Note: the PDK is modified. The flow below ran on ASAP7 with modified .lib files, in which the cells' delays, pin capacitances and power were randomly rescaled. The results are therefore not those of the original ASAP7. The other PDK files (.lef, .gds, wire RC) are unchanged.

File: src/rtl/fetch_pc_unit.sv
// Instruction-fetch front end: owns the PC, issues word fetches to imem over a
// valid/ready channel with in-order responses, and hands {pc, pc+4, instr} to
// decode. Redirects reload the PC, flush the output queue and arrange for the
// responses of fetches already in flight to be discarded.
//
// A two-entry credit pool is shared between outstanding fetches and queued
// instructions. A request issues only while inflight + queued < 2, so neither
// the tag FIFO nor the output FIFO can overflow, and imem never has to hold a
// response back.
module fetch_pc_unit #(
    parameter logic [31:0] RESET_PC = 32'h0000_0000
) (
    input  logic        clk,
    input  logic        rst_n,
    input  logic        redirect_valid,
    input  logic [31:0] redirect_pc,
    output logic        misalign,
    output logic        imem_req_valid,
    output logic [31:0] imem_req_addr,
    input  logic        imem_req_ready,
    input  logic        imem_rsp_valid,
    input  logic [31:0] imem_rsp_data,
    output logic        if_valid,
    input  logic        if_ready,
    output logic [31:0] if_pc,
    output logic [31:0] if_pc4,
    output logic [31:0] if_instr
);

    logic [31:0] pc_q;
    logic [1:0]  inflight_q, inflight_d;
    logic [1:0]  drop_q, drop_d;
    logic        misalign_q;

    // Tag FIFO: PC of each outstanding request. Occupancy equals inflight_q.
    logic [31:0] tag_q [2];
    logic        tag_wr_q, tag_rd_q;

    // Output FIFO of {pc, instr} waiting for decode.
    logic [31:0] opc_q [2];
    logic [31:0] oins_q [2];
    logic        out_wr_q, out_rd_q;
    logic [1:0]  out_cnt_q, out_cnt_d;

    logic credit_ok;
    logic req_fire;
    logic rsp_fire;
    logic rsp_keep;
    logic out_pop;

    // Request issue, response retirement and next-state counters.
    always_comb begin
        credit_ok      = ({1'b0, inflight_q} + {1'b0, out_cnt_q}) < 3'd2;
        // rst_n gating keeps the request channel quiet while reset is held.
        imem_req_valid = rst_n && credit_ok && !redirect_valid;
        imem_req_addr  = pc_q;
        req_fire       = imem_req_valid && imem_req_ready;
        // A response with nothing outstanding is ignored (flagged below).
        rsp_fire       = imem_rsp_valid && (inflight_q != 2'd0);
        // The response arriving in a redirect cycle is discarded as well.
        rsp_keep       = rsp_fire && !redirect_valid && (drop_q == 2'd0);
        out_pop        = (out_cnt_q != 2'd0) && if_ready && !redirect_valid;

        inflight_d = inflight_q + {1'b0, req_fire} - {1'b0, rsp_fire};

        drop_d = drop_q;
        if (redirect_valid) begin
            // No request issues in a redirect cycle, so inflight_d is the
            // count left after this cycle's response; all of it is stale.
            drop_d = inflight_d;
        end else if (rsp_fire && (drop_q != 2'd0)) begin
            drop_d = drop_q - 2'd1;
        end

        out_cnt_d = out_cnt_q + {1'b0, rsp_keep} - {1'b0, out_pop};
        if (redirect_valid) begin
            out_cnt_d = 2'd0;
        end
    end

    // Decode-side view of the output FIFO head.
    always_comb begin
        if_valid = (out_cnt_q != 2'd0);
        if_pc    = opc_q[out_rd_q];
        if_instr = oins_q[out_rd_q];
        if_pc4   = if_pc + 32'd4;
        misalign = misalign_q;
    end

    // PC, counters, both FIFOs and the misalign pulse.
    always_ff @(posedge clk or negedge rst_n) begin
        if (!rst_n) begin
            pc_q       <= RESET_PC;
            inflight_q <= 2'd0;
            drop_q     <= 2'd0;
            misalign_q <= 1'b0;
            tag_q[0]   <= 32'd0;
            tag_q[1]   <= 32'd0;
            tag_wr_q   <= 1'b0;
            tag_rd_q   <= 1'b0;
            opc_q[0]   <= 32'd0;
            opc_q[1]   <= 32'd0;
            oins_q[0]  <= 32'd0;
            oins_q[1]  <= 32'd0;
            out_wr_q   <= 1'b0;
            out_rd_q   <= 1'b0;
            out_cnt_q  <= 2'd0;
        end else begin
            inflight_q <= inflight_d;
            drop_q     <= drop_d;
            out_cnt_q  <= out_cnt_d;
            misalign_q <= redirect_valid && (redirect_pc[1:0] != 2'b00);

            if (redirect_valid) begin
                pc_q <= {redirect_pc[31:2], 2'b00};
            end else if (req_fire) begin
                pc_q <= pc_q + 32'd4;
            end

            if (req_fire) begin
                tag_q[tag_wr_q] <= pc_q;
                tag_wr_q        <= ~tag_wr_q;
            end
            if (rsp_fire) begin
                tag_rd_q <= ~tag_rd_q;
            end

            if (redirect_valid) begin
                out_wr_q <= 1'b0;
                out_rd_q <= 1'b0;
            end else begin
                if (rsp_keep) begin
                    opc_q[out_wr_q]  <= tag_q[tag_rd_q];
                    oins_q[out_wr_q] <= imem_rsp_data;
                    out_wr_q         <= ~out_wr_q;
                end
                if (out_pop) begin
                    out_rd_q <= ~out_rd_q;
                end
            end
        end
    end

    // Protocol check: imem must not respond with nothing outstanding.
    rsp_without_request : assert property (
        @(posedge clk) disable iff (!rst_n)
        !(imem_rsp_valid && (inflight_q == 2'd0))
    );

endmodule

File: config.mk
export PLATFORM = asap7
export DESIGN_NAME = fetch_pc_unit
export DESIGN_NICKNAME = d
export VERILOG_FILES = /design/src/rtl/fetch_pc_unit.sv
export SDC_FILE = /design/constraint.sdc
export NUM_CORES = 1
export LEC_CHECK = 0
export BUFFER_PORTS_ARGS = -buffer_cell BUFx2_ASAP7_75t_R
export CAP_MARGIN = 5
export CORE_UTILIZATION = 30
export CORNER = TC
export DETAILED_ROUTE_END_ITERATION = 8
export SETUP_SLACK_MARGIN = 2.0
export SYNTH_ARGS = -nofsm -noshare
export SYNTH_HDL_FRONTEND = slang
export SYNTH_SLANG_ARGS = --single-unit
export TC_NLDM_LIB_FILES = /design/modified/asap7sc7p5t_AO_RVT_TT_nldm_211120.lib /design/modified/asap7sc7p5t_INVBUF_RVT_TT_nldm_220122.lib /design/modified/asap7sc7p5t_OA_RVT_TT_nldm_211120.lib /design/modified/asap7sc7p5t_SIMPLE_RVT_TT_nldm_211120.lib /design/modified/asap7sc7p5t_SEQ_RVT_TT_nldm_220123.lib
File: constraint.sdc
# times in ps, capacitances in fF
create_clock -name clk -period 500 [get_ports clk]
set_input_delay 100 -clock clk [delete_from_list [all_inputs] [get_ports clk]]
set_output_delay 100 -clock clk [all_outputs]
set_load 0.5 [all_outputs]
File: asap7_excerpts/config.mk
# Excerpt of asap7/config.mk
# The design's config.mk overrides what is set with ?=.
export DONT_USE_CELLS          = *x1p*_ASAP7* *xp*_ASAP7*
export DONT_USE_CELLS          += SDF* ICG*
export PLACE_DENSITY ?= 0.60
export MIN_ROUTING_LAYER       ?= M2
export MIN_CLK_ROUTING_LAYER   ?= M4
export MAX_ROUTING_LAYER       ?= M7
File: asap7_excerpts/tech.lef
# Excerpt of asap7/lef/asap7_tech_1x_201209.lef
LAYER M1
  TYPE ROUTING ;
  DIRECTION VERTICAL ;
  PITCH 0.036 ;
  WIDTH 0.018 ;
END M1
LAYER M2
  TYPE ROUTING ;
  DIRECTION HORIZONTAL ;
  WIDTH 0.018 ;
  PITCH 0.045 0.036 ;
END M2
LAYER M3
  TYPE ROUTING ;
  DIRECTION VERTICAL ;
  PITCH 0.036 ;
  WIDTH 0.018 ;
END M3
LAYER M4
  TYPE ROUTING ;
  DIRECTION HORIZONTAL ;
  PITCH 0.048 ;
  WIDTH 0.024 ;
END M4
LAYER M5
  TYPE ROUTING ;
  DIRECTION VERTICAL ;
  PITCH 0.048 ;
  WIDTH 0.024 ;
END M5
LAYER M6
  TYPE ROUTING ;
  DIRECTION HORIZONTAL ;
  PITCH 0.064 ;
  WIDTH 0.032 ;
END M6
LAYER M7
  TYPE ROUTING ;
  DIRECTION VERTICAL ;
  PITCH 0.064 ;
  WIDTH 0.032 ;
  TYPE ROUTING ;
  DIRECTION VERTICAL ;
END M7
# Excerpt of asap7/lef/asap7sc7p5t_28_R_1x_220121a.lef
SITE asap7sc7p5t
  CLASS CORE ;
  SIZE 0.054 BY 0.270 ;
END asap7sc7p5t
File: asap7_excerpts/setRC.tcl
# Excerpt of asap7/setRC.tcl
# kohm/um and fF/um, for estimates until the routed wires are extracted.
set_layer_rc -layer M2 -resistance 4.62311E-02 -capacitance 1.84542E-01
set_layer_rc -layer M3 -resistance 3.63251E-02 -capacitance 1.53955E-01
set_layer_rc -layer M4 -resistance 2.03083E-02 -capacitance 1.89434E-01
set_layer_rc -layer M5 -resistance 1.93005E-02 -capacitance 1.71593E-01
set_layer_rc -layer M6 -resistance 1.18619E-02 -capacitance 1.76146E-01
set_layer_rc -layer M7 -resistance 1.25311E-02 -capacitance 1.47030E-01
set_wire_rc -signal -resistance 3.23151E-02 -capacitance 1.73323E-01
set_wire_rc -clock -resistance 5.13971E-02 -capacitance 1.44549E-01
File: asap7_excerpts/modified/cells.lib
/* modified .lib (not the original values) */
/* An excerpt, not the whole library; the values are the modified ones that the flow read. Cells:
   for some kinds of gate, the type with the most total area after synthesis of the first run. It
   also covers part of the worst setup path after synthesis of the first run. Some of that path's
   arcs have their delay table, with only the index points near the path's slews and loads. Where
   several tables fit an arc's edges, the slowest sets its delay; tables that set no delay on this
   path are left out. Further tables are examples, with their first few index points only. All files
   have the units and conditions of the first. Everything else is left out. */
/* /design/modified/asap7sc7p5t_AO_RVT_TT_nldm_211120.lib (modified) */
library (asap7sc7p5t_AO_RVT_TT_nldm_211120) {
  delay_model : table_lookup;
  capacitive_load_unit (1,ff);
  leakage_power_unit : "1pW";
  time_unit : "1ps";
  voltage_unit : "1V";
  input_threshold_pct_fall : 50;
  input_threshold_pct_rise : 50;
  nom_voltage : 0.7;
  output_threshold_pct_fall : 50;
  output_threshold_pct_rise : 50;
  slew_lower_threshold_pct_fall : 10;
  slew_lower_threshold_pct_rise : 10;
  slew_upper_threshold_pct_fall : 90;
  slew_upper_threshold_pct_rise : 90;
  lu_table_template (delay_template_7x7_x1) {
    variable_1 : input_net_transition;
    variable_2 : total_output_net_capacitance;
  }
  power_lut_template (power_template_7x7_x1) {
    variable_1 : input_transition_time;
    variable_2 : total_output_net_capacitance;
  }
  cell (AO21x1_ASAP7_75t_R) {
    area : 0.08748;
    leakage_power () {
      value : 150.453;
    }
    pin (Y) {
      direction : output;
      function : "(A1 * A2) + (B)";
      max_capacitance : 46.08;
      timing () {
        related_pin : "A1";
        timing_sense : positive_unate;
        timing_type : combinational;
        cell_rise (delay_template_7x7_x1) {
          index_1 ("5, 10");
          index_2 ("0.72, 1.44");
          values ( \
            "17.1651, 20.5341", \
            "18.3056, 21.6731" \
          );
        }
      }
      internal_power () {
        related_pin : "B";
        when : "(!A1 * !A2)";
        rise_power (power_template_7x7_x1) {
          index_1 ("5, 10");
          index_2 ("0.72, 1.44, 2.88");
          values ( \
            "0.0697397, 0.0725369, 0.074827", \
            "0.0668693, 0.0695085, 0.0718828" \
          );
        }
      }
    }
    pin (A1) {
      direction : input;
      capacitance : 0.606067;
    }
    pin (A2) {
      direction : input;
      capacitance : 0.621322;
    }
    pin (B) {
      direction : input;
      capacitance : 0.622103;
    }
  }
}
/* /design/modified/asap7sc7p5t_INVBUF_RVT_TT_nldm_220122.lib (modified) */
library (asap7sc7p5t_INVBUF_RVT_TT_nldm_211120) {
  lu_table_template (delay_template_7x7_x1) {
    variable_1 : input_net_transition;
    variable_2 : total_output_net_capacitance;
  }
  cell (BUFx2_ASAP7_75t_R) {
    area : 0.0729;
    leakage_power () {
      value : 114.598;
    }
    pin (Y) {
      direction : output;
      function : "A";
      max_capacitance : 92.16;
    }
    pin (A) {
      direction : input;
      capacitance : 0.55565;
    }
  }
  cell (BUFx3_ASAP7_75t_R) {
    area : 0.08748;
    pin (Y) {
      direction : output;
      function : "A";
      max_capacitance : 92.16;
      timing () {
        related_pin : "A";
        timing_sense : positive_unate;
        timing_type : combinational;
        cell_fall (delay_template_7x7_x1) {
          index_1 ("10, 20, 40, 80");
          index_2 ("1.44, 2.88, 5.76, 11.52, 23.04");
          values ( \
            "20.8995, 23.4457, 27.7289, 35.3357, 49.8107", \
            "25.1056, 27.6295, 31.889, 39.3028, 53.7645", \
            "32.1806, 34.8357, 39.2364, 46.8714, 61.1968", \
            "41.9543, 44.8107, 49.4681, 57.3643, 71.8303" \
          );
        }
      }
    }
    pin (A) {
      direction : input;
      capacitance : 0.654774;
    }
  }
  cell (INVx1_ASAP7_75t_R) {
    area : 0.04374;
    leakage_power () {
      value : 59.8558;
    }
    pin (Y) {
      direction : output;
      function : "!A";
      max_capacitance : 46.08;
      timing () {
        related_pin : "A";
        timing_sense : negative_unate;
        timing_type : combinational;
        cell_rise (delay_template_7x7_x1) {
          index_1 ("5, 10, 20");
          index_2 ("0.72, 1.44, 2.88");
          values ( \
            "10.4989, 14.9587, 23.6748", \
            "13.223, 17.6562, 26.3156", \
            "17.6217, 23.2083, 32.1702" \
          );
        }
      }
    }
    pin (A) {
      direction : input;
      capacitance : 0.650924;
    }
  }
}
/* /design/modified/asap7sc7p5t_OA_RVT_TT_nldm_211120.lib (modified) */
library (asap7sc7p5t_OA_RVT_TT_nldm_211120) {
  lu_table_template (delay_template_7x7_x1) {
    variable_1 : input_net_transition;
    variable_2 : total_output_net_capacitance;
  }
  cell (OA21x2_ASAP7_75t_R) {
    area : 0.10206;
    leakage_power () {
      value : 168.931;
    }
    pin (Y) {
      direction : output;
      function : "(A1 * B) + (A2 * B)";
      max_capacitance : 92.16;
    }
    pin (A1) {
      direction : input;
      capacitance : 0.4382;
    }
    pin (A2) {
      direction : input;
      capacitance : 0.462064;
    }
    pin (B) {
      direction : input;
      capacitance : 0.452397;
    }
  }
  cell (OA33x2_ASAP7_75t_R) {
    area : 0.1458;
    pin (Y) {
      direction : output;
      function : "(A1 * B1) + (A1 * B2) + (A1 * B3) + (A2 * B1) + (A2 * B2) + (A2 * B3) + (A3 * B1) + (A3 * B2) + (A3 * B3)";
      max_capacitance : 92.16;
      timing () {
        related_pin : "B1";
        timing_sense : positive_unate;
        timing_type : combinational;
        when : "(A1 * !A2 * !A3 * !B2 * !B3)";
        cell_fall (delay_template_7x7_x1) {
          index_1 ("10, 20");
          index_2 ("1.44, 2.88");
          values ( \
            "39.184, 43.9679", \
            "41.0495, 45.8263" \
          );
        }
      }
    }
    pin (A1) {
      direction : input;
      capacitance : 0.407445;
    }
    pin (A2) {
      direction : input;
      capacitance : 0.383806;
    }
    pin (A3) {
      direction : input;
      capacitance : 0.434848;
    }
    pin (B1) {
      direction : input;
      capacitance : 0.433601;
    }
    pin (B2) {
      direction : input;
      capacitance : 0.418287;
    }
    pin (B3) {
      direction : input;
      capacitance : 0.462204;
    }
  }
}
/* /design/modified/asap7sc7p5t_SIMPLE_RVT_TT_nldm_211120.lib (modified) */
library (asap7sc7p5t_SIMPLE_RVT_TT_nldm_211120) {
  lu_table_template (delay_template_7x7_x1) {
    variable_1 : input_net_transition;
    variable_2 : total_output_net_capacitance;
  }
  power_lut_template (power_template_7x7_x1) {
    variable_1 : input_transition_time;
    variable_2 : total_output_net_capacitance;
  }
  cell (AND2x2_ASAP7_75t_R) {
    area : 0.08748;
    leakage_power () {
      value : 134.807;
    }
    pin (Y) {
      direction : output;
      function : "(A * B)";
      max_capacitance : 92.16;
      timing () {
        related_pin : "A";
        timing_sense : positive_unate;
        timing_type : combinational;
        cell_rise (delay_template_7x7_x1) {
          index_1 ("5, 10, 20");
          index_2 ("1.44, 2.88, 5.76");
          values ( \
            "29.8248, 35.3245, 44.8797", \
            "31.6839, 37.167, 46.759", \
            "35.2272, 40.7009, 50.2684" \
          );
        }
      }
    }
    pin (A) {
      direction : input;
      capacitance : 0.367328;
    }
    pin (B) {
      direction : input;
      capacitance : 0.400005;
    }
  }
  cell (NAND2x1_ASAP7_75t_R) {
    area : 0.08748;
    leakage_power () {
      value : 106.746;
    }
    pin (Y) {
      direction : output;
      function : "(!A) + (!B)";
      max_capacitance : 46.08;
      timing () {
        related_pin : "A";
        timing_sense : negative_unate;
        timing_type : combinational;
        cell_rise (delay_template_7x7_x1) {
          index_1 ("5, 10, 20");
          index_2 ("0.72, 1.44");
          values ( \
            "16.7071, 21.4795", \
            "19.4689, 24.3979", \
            "25.3586, 30.1947" \
          );
        }
      }
    }
    pin (A) {
      direction : input;
      capacitance : 0.802048;
    }
    pin (B) {
      direction : input;
      capacitance : 0.802168;
    }
  }
  cell (NOR2x1_ASAP7_75t_R) {
    area : 0.08748;
    leakage_power () {
      value : 129.659;
    }
    pin (Y) {
      direction : output;
      function : "(!A * !B)";
      max_capacitance : 46.08;
      timing () {
        related_pin : "A";
        timing_sense : negative_unate;
        timing_type : combinational;
        cell_rise (delay_template_7x7_x1) {
          index_1 ("5, 10");
          index_2 ("0.72, 1.44");
          values ( \
            "12.8197, 16.695", \
            "14.8966, 18.8025" \
          );
        }
      }
      internal_power () {
        related_pin : "B";
        rise_power (power_template_7x7_x1) {
          index_1 ("5, 10");
          index_2 ("0.72, 1.44");
          values ( \
            "0.166499, 0.169762", \
            "0.16122, 0.166241" \
          );
        }
      }
    }
    pin (A) {
      direction : input;
      capacitance : 0.981333;
    }
    pin (B) {
      direction : input;
      capacitance : 0.996836;
    }
  }
  cell (OR3x1_ASAP7_75t_R) {
    area : 0.08748;
    leakage_power () {
      value : 107.677;
    }
    pin (Y) {
      direction : output;
      function : "(A) + (B) + (C)";
      max_capacitance : 46.08;
      timing () {
        related_pin : "B";
        timing_sense : positive_unate;
        timing_type : combinational;
        cell_fall (delay_template_7x7_x1) {
          index_1 ("10, 20");
          index_2 ("0.72, 1.44");
          values ( \
            "37.7132, 42.4462", \
            "40.8753, 45.6102" \
          );
        }
      }
    }
    pin (A) {
      direction : input;
      capacitance : 0.431802;
    }
    pin (B) {
      direction : input;
      capacitance : 0.403735;
    }
    pin (C) {
      direction : input;
      capacitance : 0.403944;
    }
  }
  cell (OR5x1_ASAP7_75t_R) {
    area : 0.11664;
    pin (Y) {
      direction : output;
      function : "(A) + (B) + (C) + (D) + (E)";
      max_capacitance : 46.08;
      timing () {
        related_pin : "D";
        timing_sense : positive_unate;
        timing_type : combinational;
        cell_fall (delay_template_7x7_x1) {
          index_1 ("10, 20");
          index_2 ("0.72, 1.44");
          values ( \
            "60.4902, 66.4879", \
            "63.1578, 69.1318" \
          );
        }
      }
    }
    pin (A) {
      direction : input;
      capacitance : 0.377163;
    }
    pin (B) {
      direction : input;
      capacitance : 0.342857;
    }
    pin (C) {
      direction : input;
      capacitance : 0.341644;
    }
    pin (D) {
      direction : input;
      capacitance : 0.342104;
    }
    pin (E) {
      direction : input;
      capacitance : 0.369339;
    }
  }
  cell (TIEHIx1_ASAP7_75t_R) {
    area : 0.04374;
    leakage_power () {
      value : 0.832991;
    }
    pin (H) {
      direction : output;
      function : "1";
    }
  }
  cell (XNOR2x1_ASAP7_75t_R) {
    area : 0.17496;
    pin (Y) {
      direction : output;
      function : "(A * B) + (!A * !B)";
      max_capacitance : 46.08;
      timing () {
        related_pin : "B";
        timing_sense : positive_unate;
        timing_type : combinational;
        when : "A";
        cell_fall (delay_template_7x7_x1) {
          index_1 ("10, 20, 40");
          index_2 ("0.72, 1.44");
          values ( \
            "27.8053, 31.3154", \
            "32.9092, 36.4249", \
            "41.3189, 44.8994" \
          );
        }
      }
    }
    pin (A) {
      direction : input;
      capacitance : 1.20045;
    }
    pin (B) {
      direction : input;
      capacitance : 1.19792;
    }
  }
  cell (XNOR2x2_ASAP7_75t_R) {
    area : 0.16038;
    leakage_power () {
      value : 383.19;
    }
    pin (Y) {
      direction : output;
      function : "(A * B) + (!A * !B)";
      max_capacitance : 92.16;
    }
    pin (A) {
      direction : input;
      capacitance : 0.768397;
    }
    pin (B) {
      direction : input;
      capacitance : 0.742875;
    }
  }
}
/* /design/modified/asap7sc7p5t_SEQ_RVT_TT_nldm_220123.lib (modified) */
library (asap7sc7p5t_SEQ_RVT_TT_nldm_220123) {
  lu_table_template (delay_template_7x7) {
    variable_1 : input_net_transition;
    variable_2 : total_output_net_capacitance;
  }
  power_lut_template (passive_power_template_7x1) {
    variable_1 : input_transition_time;
  }
  cell (DFFASRHQNx1_ASAP7_75t_R) {
    area : 0.37908;
    leakage_power () {
      value : 360.694;
    }
    pin (QN) {
      direction : output;
      function : "IQN";
      max_capacitance : 46.08;
      timing () {
        related_pin : "CLK";
        timing_sense : non_unate;
        timing_type : rising_edge;
        cell_fall (delay_template_7x7) {
          index_1 ("5, 10");
          index_2 ("2.88, 5.76, 11.52");
          values ( \
            "61.1667, 73.3872, 93.0566", \
            "62.7403, 74.9608, 94.6345" \
          );
        }
      }
    }
    pin (CLK) {
      direction : input;
      capacitance : 0.481415;
      internal_power () {
        when : "(!D * !RESETN * !SETN * !QN)";
        rise_power (passive_power_template_7x1) {
          index_1 ("5, 10, 20");
          values ( \
            "0.250993, 0.248262, 0.243674" \
          );
        }
      }
    }
    pin (D) {
      direction : input;
      capacitance : 0.584146;
    }
    pin (RESETN) {
      direction : input;
      capacitance : 0.769382;
    }
    pin (SETN) {
      direction : input;
      capacitance : 1.12263;
    }
    ff (IQN,IQNN) {
      clear : "!SETN";
      clocked_on : "CLK";
      next_state : "!D";
      preset : "!RESETN";
    }
  }
}
(results with the modified .lib)
### After elaboration in Yosys (flattened, before gate mapping)

Index checks and enable logic that the tools add are counted.

| word-level totals | value |
|---|---|
| output and inout bits | 131 |
| register bits | 235 |
| input port bits | 70 |
| word-level logic and storage cells | 87 |

| operators by class | value |
|---|---|
| reductions and logical operators | 23 |
| multiplexer cells | 25 |
| bitwise logic cells | 9 |
| $add $sub $neg | 8 |
| magnitude comparators | 7 |

Operators by type and width:

| kind | count |
|---|---|
| 32-bit 2-to-1 mux | 13 |
| 64-bit bitwise mux | 3 |
| 32-bit by 3-bit adder with 32-bit output (second input constant) | 2 |
| 32-bit demux with 1-bit select | 2 |
| 2-bit nonzero test | 8 |
| 1-bit logical AND | 12 |
| 2-bit greater-or-equal comparator (second input constant) | 4 |
| 1-bit inverter with 2-bit output | 4 |
| 2-bit 2-to-1 mux | 3 |
| 1-bit inverter | 5 |
| 2-bit by 1-bit adder with 2-bit output | 2 |
| 2-bit by 1-bit < comparator with 1-bit output (second input constant) | 2 |
| 1-bit 2-to-1 mux | 4 |
| 2-bit by 1-bit subtractor with 2-bit output | 2 |
| 2-bit by 2-bit adder with 3-bit output | 1 |
| 3-bit by 2-bit < comparator with 1-bit output (second input constant) | 1 |
| 2-bit logical NOT | 1 |
| 2-bit AND reduction | 1 |
| 2-bit by 1-bit subtractor with 2-bit output (second input constant) | 1 |
| 1-bit logical NOT | 1 |

### Longest topological paths before layout

Gate-level depths: netlist of the first run.

| logic depth | value |
|---|---|
| word-level depth | 8 |
| gate-level depth with buffers | 10 |

### Worst setup path after synthesis of the first run

No wires, ideal clock.

| timing path | value |
|---|---|
| kind | flip-flop to output port |
| from | reg out_rd_q |
| to | out if_pc4[31] |
| arrival | 389.7 ps |
| setup slack | 10.3 ps |
| cell stages (with the launch flop) | 9 |
| path buffers | 2 |
| data required time | 400.0 ps |
| cells stage by stage | DFFASRHQNx1 > BUFx3 > OR2x2 > OA33x2 > OR5x1 > OR3x1 > BUFx3 > OR4x1 > XNOR2x1 |

| on the way | value |
|---|---|
| cells in the longest elaborated chain, start to end | 5 |

Ends and longest elaborated chain:

| element | RTL line | text |
|---|---|---|
| from (decl) | 42 | `logic out_wr_q, out_rd_q;` |
| from (signal assigned) | 138 | `out_rd_q <= ~out_rd_q;` |
| 1-bit inverter with 2-bit output (implied by the code) | 84 | `if_pc = opc_q[out_rd_q];` |
| 32-bit 2-to-1 mux (implied by the code) (3 in a row) | 84 |  |
| 32-bit by 3-bit adder with 32-bit output | 86 | `if_pc4 = if_pc + 32'd4;` |
| to (decl) | 26 | `output logic [31:0] if_pc4,` |

Every way passes these cells. The select of a mux whose other input is x is not followed.

### Worst setup path in the final report of the first run

| timing path | value |
|---|---|
| from | reg out_rd_q |
| to | out if_pc4[29] |

Same word-level chain as after synthesis.

### The excerpt's cells in the synthesized netlist of the first run

Instances and area:

| cell type | count | total area (µm²) |
|---|---|---|
| DFFASRHQNx1 | 225 | 85.293 |
| AO21x1 | 177 | 15.484 |
| NOR2x1 | 149 | 13.035 |
| OA21x2 | 102 | 10.410 |
| NAND2x1 | 83 | 7.261 |
| AND2x2 | 74 | 6.474 |
| BUFx2 | 84 | 6.124 |
| OR3x1 | 56 | 4.899 |
| INVx1 | 92 | 4.024 |
| XNOR2x2 | 24 | 3.849 |
| XNOR2x1 | 6 | 1.050 |
| BUFx3 | 9 | 0.787 |
| OR5x1 | 4 | 0.467 |
| OA33x2 | 1 | 0.146 |
| TIEHIx1 | 1 | 0.044 |
| other types (23) | 153 | 17.744 |
| total | 1240 | 177.089 |

### Cell delays on the worst setup path before layout of the first run

No wires, ideal clock.

| start of the path | value |
|---|---|
| kind | flip-flop to output port |
| launch clock arrival | 0.0 ps |

Arc by arc:

| cell type | pins | transitions | input slew (ps) | load (fF) | arc delay (ps) | output arrival (ps) |
|---|---|---|---|---|---|---|
| DFFASRHQNx1 | CLK->QN | rise->fall | 0.0 | 4.65 | 67.1 | 67.1 |
| BUFx3 | A->Y | fall->fall | 45.0 | 6.79 | 41.9 | 109.0 |
| OR2x2 | A->Y | fall->fall | 23.5 | 0.43 | 33.9 | 142.9 |
| OA33x2 | B1->Y | fall->fall | 11.4 | 0.34 | 35.8 | 178.7 |
| OR5x1 | D->Y | fall->fall | 13.2 | 0.40 | 58.7 | 237.4 |
| OR3x1 | B->Y | fall->fall | 18.2 | 0.65 | 39.9 | 277.3 |
| BUFx3 | A->Y | fall->fall | 15.5 | 5.60 | 29.8 | 307.1 |
| OR4x1 | A->Y | fall->fall | 19.6 | 1.20 | 49.5 | 356.6 |
| XNOR2x1 | B->Y | fall->fall | 23.1 | 0.50 | 33.2 | 389.7 |

| end of the path | value |
|---|---|
| arrival | 389.7 ps |
| data required time | 400.0 ps |
| setup slack | 10.3 ps |

(results with the modified .lib)
==> results of run 1 <==
cell type report:
class / count / area [um^2]
clock buffers: 21 / 5.55
clock inverters: 4 / 0.569
fillers: 2760 / 366
inverters: 99 / 4.55
multi-input cells: 820 / 81.0
flip-flops and latches: 225 / 85.3
well taps: 178 / 5.19
tie cells: 231 / 10.1
repair buffers: 285 / 24.2
repair inverters: 1 / 0.102
metrics by stage:
stage / setup TNS [ps] / std cells / utilization, % / power [W]
finish: -2282 / 1864 / 37.2 / 0.00249
detailed placement: -325 / 1826 / 35.5 / 0.00212
floorplan: 0 / 1469 / - / 0.00179
CTS: -2458 / 1855 / 36.8 / 0.00250
global placement: -260 / 1826 / 35.5 / 0.00211
global route: -2876 / 1864 / 37.2 / 0.00260
per-layer routing:
metal  global-route usage [%]  share of wire (%)
M3                       12.7                 44
M2                       19.1                 44
M6                          0                  0
M4                       1.92                9.2
M5                       1.15                2.4
M7                          0                  0
registers in the layout, summed over array words and instances, names as in the netlist:
name / flops
tag_q: 60
out_wr_q: 1
out_rd_q: 1
inflight_q: 2
out_cnt_q: 2
misalign: 1
tag_wr_q: 1
oins_q: 64
opc_q: 60
drop_q: 2
tag_rd_q: 1
imem_req_addr: 30
cell families after synthesis:
family | synth area share (%)
buf+inv | 6.49
flops | 48.2
compound gates | 21.0
other cells | 0.0494
simple gates | 21.3
xor+xnor | 3.04
repair_timing:
item | in CTS | in global routing
pin swaps | 15 | 20
hold buffers | 0 | 1
hold endpoints to repair | 0 | 3
setup buffers | 3 | 10
endpoints found under the setup margin | 43 | 32
cloned | 1 | 1
resized for setup | 36 | 22
layout by cell type, fill, tap and decap left out, types with 3 or more instances in the layout:
| master | n |
|---|---|
| OR2x2 | 13 |
| XOR2x2 | 3 |
| OR3x1 | 55 |
| XNOR2x1 | 6 |
| AO32x1 | 15 |
| AO22x1 | 4 |
| BUFx3 | 82 |
| OR5x1 | 4 |
| DFFASRHQNx1 | 225 |
| AND4x1 | 5 |
| BUFx16f | 13 |
| BUFx2 | 181 |
| NAND2x1 | 77 |
| NAND2x2 | 6 |
| AND3x1 | 5 |
| OAI21x1 | 5 |
| AND2x2 | 72 |
| BUFx6f | 15 |
| BUFx4f | 3 |
| AOI21x1 | 46 |
| INVx2 | 8 |
| NOR3x1 | 4 |
| XNOR2x2 | 24 |
| TIELOx1 | 6 |
| BUFx10 | 4 |
| NOR2x1 | 148 |
| INVx1 | 90 |
| OA211x2 | 4 |
| TIEHIx1 | 225 |
| AO221x1 | 8 |
| AO21x2 | 3 |
| OR4x1 | 18 |
| BUFx8 | 5 |
| OA21x2 | 102 |
| AO21x1 | 175 |
worst max-delay path: cells and delay by family, from the launching register on:
kind | cells | cell delay [ps]
AND/OR/NAND/NOR | 3 | 130
XOR/XNOR | 1 | 51
buffers and inverters | 5 | 134
AO/OA/AOI/OAI | 1 | 25
flip-flops | 1 | 76
power groups by stage:
stage                     combinational [W]  sequential (W)  clock, W
final                               0.00112        0.000999  0.000366
after global routing                0.00120         0.00102  0.000388
after CTS                           0.00112         0.00100  0.000373
after detailed placement            0.00110         0.00101         0
after global placement              0.00110         0.00101         0
after floorplan                    0.000788        0.000998         0
worst min path at each step:
stage / startpoint / end / slack (ps) / cells after the start
CTS: rst_n / oins_q[58] / 0.1 / 1
detailed placement: inflight_q[1] / inflight_q[1] / 62 / 1
global placement: inflight_q[1] / inflight_q[1] / 61 / 1
floorplan: inflight_q[1] / inflight_q[1] / 58 / 1
finish: rst_n / oins_q[26] / 24 / 2
global route: rst_n / oins_q[26] / 19 / 2
==> implementation parameters, run 1 <==
Parameter                              Value

Placed design
  # port buffers    194
  Global placer's final weighted congestion    0.556
  Placed inst area    207 um^2
  Place WS    -40.4 ps
  DP HPWL    3000 um

Clocking
  Clk slew on worst S/H paths    19 ps
  Master cell of the clock root buffer    BUFx8
  Clock latency reported for the late side of the worst-skew pair    97 ps
  Buffers from clock root to sink, at most    3
  CTS buffer count    15
  Number of H-tree levels    1
  Count of clock tree sinks    225
  TritonCTS clock tree    built

Critical path
  Delay of the slowest cell on the worst path    76 ps
  Required time at the worst-slack endpoint    400 ps
  Data arrival at the endpoint of the critical path    516 ps
  R2r startpoint    imem_req_addr[2]
  Length in cells of the worst reg-to-reg path    6
  Class of the most critical setup path    reg -> out
  List of cells traversed by the critical path    BUFx6f > INVx8 > BUFx6f > OA21x2 > OR5x1 > OR3x2 > BUFx6f > NOR2x2 > XNOR2x2 > BUFx3
  Worst setup path endpoint    if_pc4[29]
  Maximum net fanout on the critical path    8
  Cell with the most instances on the worst path    BUFx6f
  Worst R2R End    imem_req_addr[28]
  Endpoint class of the critical path    output pin
  Critical Path Start    out_rd_q
  Crit path max-delay cell type    DFFASRHQNx1
  R2R Setup Slk    63 ps
  Startpoint kind of the worst setup timing path    flip-flop

Route
  M3 routed WL    1850 um
  ANT nets after route    0
  Total length of routed M4 wires    384 um
  Total DRC errors in the routed layout    0
  First drt pass iteration count    4
  Post-Route WL    4180 um
  First-iteration detailed-routing DRC count    254
  Vias    12.7k
  Wire length the detailed router placed on M2    1850 um
  Routed len/inst    2.24 um
  Vias per inst    6.80

Power
  Switching power total    0.000940 W
  Cell Pwr Density    11500 nW/um^2
  Comb power frac    45.1%
  Peak supply drop    3080 uV
  Net switching share of the total power    37.8%
  Clock network fraction of total power    14.7%
  Sequential share of power    40.2%
  Leakage power    165 nW
  Internal power of the cells    0.00155 W

Outcome
  Status    finished, violations left
  Violations in the final reports    setup timing

Layout
  Post-route cell area    217 um^2
  Final nets    1748
  Area growth, synth to finish    22.3%
  Antenna diode count    0
  Fraction of final layout cells sized beyond drive strength 1    33.3%

STA
  Slew at the pin with the worst max-slew slack    224 ps
  Fraction of the cycle the final worst path needs    123%
  Maximum clock skew at final layout    8.47 ps
  Unrepaired setup endpoints after global routing    yes
  Minimum hold slack    23.8 ps
  Final setup violation count    25
  Final hold violations    0
  Final setup slack of the worst path    -116 ps
  Worst slew slack as a fraction of its limit    30.0%
  Shortest period the worst path allows    616 ps
  Maximum clock rate    1620 MHz
  Number of pins exceeding their max-slew limit in the final report    0

Synthesis
  Area fraction of the dominant cell type after synthesis    48.2%
  Leading post-synthesis cells by instance count    DFFASRHQNx1 (225), AO21x1 (177), NOR2x1 (149), OA21x2 (102), INVx1 (92)
  Count of state elements after synthesis    225
  Number of synthesis warnings    1
  Gate count of the mapped netlist    1240
  Synth cell types    38
  Netlist area before placement    177 um^2
  Most common cell in the synthesized netlist    DFFASRHQNx1
  Synth top area cells    DFFASRHQNx1 (48%), AO21x1 (8.7%), NOR2x1 (7.4%)
  Leading register cell type out of synthesis    DFFASRHQNx1
  Share of flip-flops with an asynchronous set or reset after synthesis    100%
  Cell type with the largest total area after synthesis    DFFASRHQNx1
  Sequential element share of the synthesized area    48.2%
  Post-synthesis average cell area    0.143 um^2

Global routing
  Vias in the first global route    11.3k
  All-Layer GR Usage    7.06%
  First-pass GRT wire length    6380 um
  Overflow left after global routing    0
  Pin count of the biggest net entering global routing    111

Floorplanning
  Effective utilization at floorplan    30.4%
  Die Height    26.3 um
  Number of top-level pins    201
  Horizontal extent of the die    26.3 um
  Area of the die    691 um^2
  Core ar.    583 um^2
  Row Count    89

Hold path
  Type of the most critical hold path    in -> async

Job
  Total of max-cap violations    0
Note: power is estimated with default switching activity, not from simulation.
==> inputs of run 2 (changes only) <==
Settings changed: SKIP_LAST_GASP set to 1.
(results with the modified .lib)
==> implementation parameters, run 2 (synthesis gave the netlist of run 1 again) <==
Parameter                              Value

Outcome
  Status    finished, violations left
  Violations in the final reports    setup timing

STA
  Fraction of the cycle the final worst path needs    124%
  Total negative slack    -2330 ps
  Final hold violations    0
  Number of pins exceeding their max-slew limit in the final report    0
  Worst slew slack as a fraction of its limit    29.8%
  Final setup slack of the worst path    -118 ps
  Shortest period the worst path allows    618 ps
  Slew at the pin with the worst max-slew slack    225 ps
  Final setup violation count    27
  Unrepaired setup endpoints after global routing    yes
  Maximum clock skew at final layout    8.37 ps
  Maximum clock rate    1620 MHz

Clocking
  CTS buffer count    15
  Master cell of the clock root buffer    BUFx8
  Clk slew on worst S/H paths    19 ps
  Number of H-tree levels    1
  TritonCTS clock tree    built
  Count of clock tree sinks    225
  Buffers from clock root to sink, at most    3
  Clock latency reported for the late side of the worst-skew pair    96 ps

Global routing
  Vias in the first global route    11.2k
  First-pass GRT wire length    6370 um
  All-Layer GR Usage    7.06%
  Overflow left after global routing    0
  Pin count of the biggest net entering global routing    111

Critical path
  Crit path max-delay cell type    DFFASRHQNx1
  R2r startpoint    imem_req_addr[2]
  Startpoint kind of the worst setup timing path    flip-flop
  Delay of the slowest cell on the worst path    77 ps
  Length in cells of the worst reg-to-reg path    6
  Class of the most critical setup path    reg -> out
  Data arrival at the endpoint of the critical path    518 ps
  Worst R2R End    imem_req_addr[28]
  Cell with the most instances on the worst path    BUFx6f
  Number of buffers and inverters on the critical path    3
  List of cells traversed by the critical path    BUFx6f > AND2x4 > AO21x1 > OR5x1 > OR3x2 > BUFx6f > NOR2x2 > XNOR2x2 > BUFx3
  CP delay by family, top    simple AND/OR/NAND/NOR gates
  Required time at the worst-slack endpoint    400 ps
  Critical Path Start    out_rd_q
  Maximum net fanout on the critical path    7
  Endpoint class of the critical path    output pin
  R2R Setup Slk    63 ps

Layout
  Antenna diode count    0
  Leading registers by flop count    oins_q: 64 flops, opc_q: 60 flops, tag_q: 60 flops
  Fraction of final layout cells sized beyond drive strength 1    33.2%
  Largest register FFs    64
  Area growth, synth to finish    22.1%
  Register with the most flip-flops    oins_q
  Final nets    1747
  Commonest non-fill, non-tap cells in the layout    DFFASRHQNx1 (225), TIEHIx1 (225), BUFx2 (185)
  Post-route cell area    216 um^2

Route
  Post-Route WL    4190 um
  ANT nets after route    0
  Total DRC errors in the routed layout    0
  Total length of routed M4 wires    386 um
  Vias    12.7k
  M3 routed WL    1850 um
  First drt pass iteration count    4
  Vias per inst    6.84
  First-iteration detailed-routing DRC count    262
  Wire length the detailed router placed on M2    1860 um
  Routed len/inst    2.25 um

Placed design
  Placed inst area    207 um^2
  # port buffers    194
  Global placer's final weighted congestion    0.556
  DP HPWL    3000 um

Power
  Peak supply drop    3070 uV
  Post-layout total power    0.00248 W
  Cell Pwr Density    11500 nW/um^2
  Leakage power    164 nW

Hold path
  Type of the most critical hold path    in -> async

Floorplanning
  Horizontal extent of the die    26.3 um
  Core ar.    583 um^2
  Die Height    26.3 um
  Number of top-level pins    201
  Row Count    89
  Effective utilization at floorplan    30.4%
  Area of the die    691 um^2

Job
  Total of max-cap violations    0
## run 2: cell count changes in the layout (fill, tap and decap cells not counted), sizes merged
cell / delta
BUF: -1
## run 2: repair_timing
item                                   4_1_cts  5_1_grt
hold buffers                                 0        1
setup endpoints to repair                   43       59
gates cloned                                 1        1
pin swaps                                   14       16
setup buffers                                3        7
gates resized for setup                     27       25
endpoints found under the hold margin        0        3
## run 2: power breakdown
part	switching (W)	internal (W)	total, W
Clock	0.000201	0.000166	0.000366
Combinational	0.000566	0.000553	0.00112
Sequential	0.000174	0.000826	0.00100
## run 2: area by class of cell
type	count	area, um^2
multi-input cells	820	81.0
inverters	99	4.55
clock buffers	21	5.55
tie cells	231	10.1
repair buffers	284	23.9
flip-flops and latches	225	85.3
repair inverters	1	0.102
well taps	178	5.19
clock inverters	4	0.569
fillers	2756	366
## run 2: how the worst max path moves through the flow
stage                 end  cells past startpoint
2_1_floorplan  if_pc4[31]                      8
3_3_place_gp   if_pc4[29]                      9
3_5_place_dp   if_pc4[29]                      9
4_1_cts        if_pc4[29]                      9
5_1_grt        if_pc4[26]                      9
6_report       if_pc4[29]                      9
## run 2: metal layers
layer  track usage [%]  vias up  part of all wire (%)
M7                   0        -                     0
M6                   0        0                     0
M3                12.6      745                    44
M1                   -     4736                     -
M4                1.92       88                   9.2
M2                19.1     7173                    44
M5                1.15        0                   2.4
## run 2: stage by stage
stage / utilization (%) / hold slack [ps] / std cells / worst slack (ps)
after floorplan: - / 58.0 / 1469 / 10.3
after global placement: 35.5 / 61.0 / 1826 / -33.2
after detailed placement: 35.5 / 61.9 / 1826 / -40.4
after CTS: 36.8 / 0.106 / 1855 / -123
after global routing: 37.1 / 18.9 / 1863 / -137
final: 37.1 / 23.2 / 1863 / -118
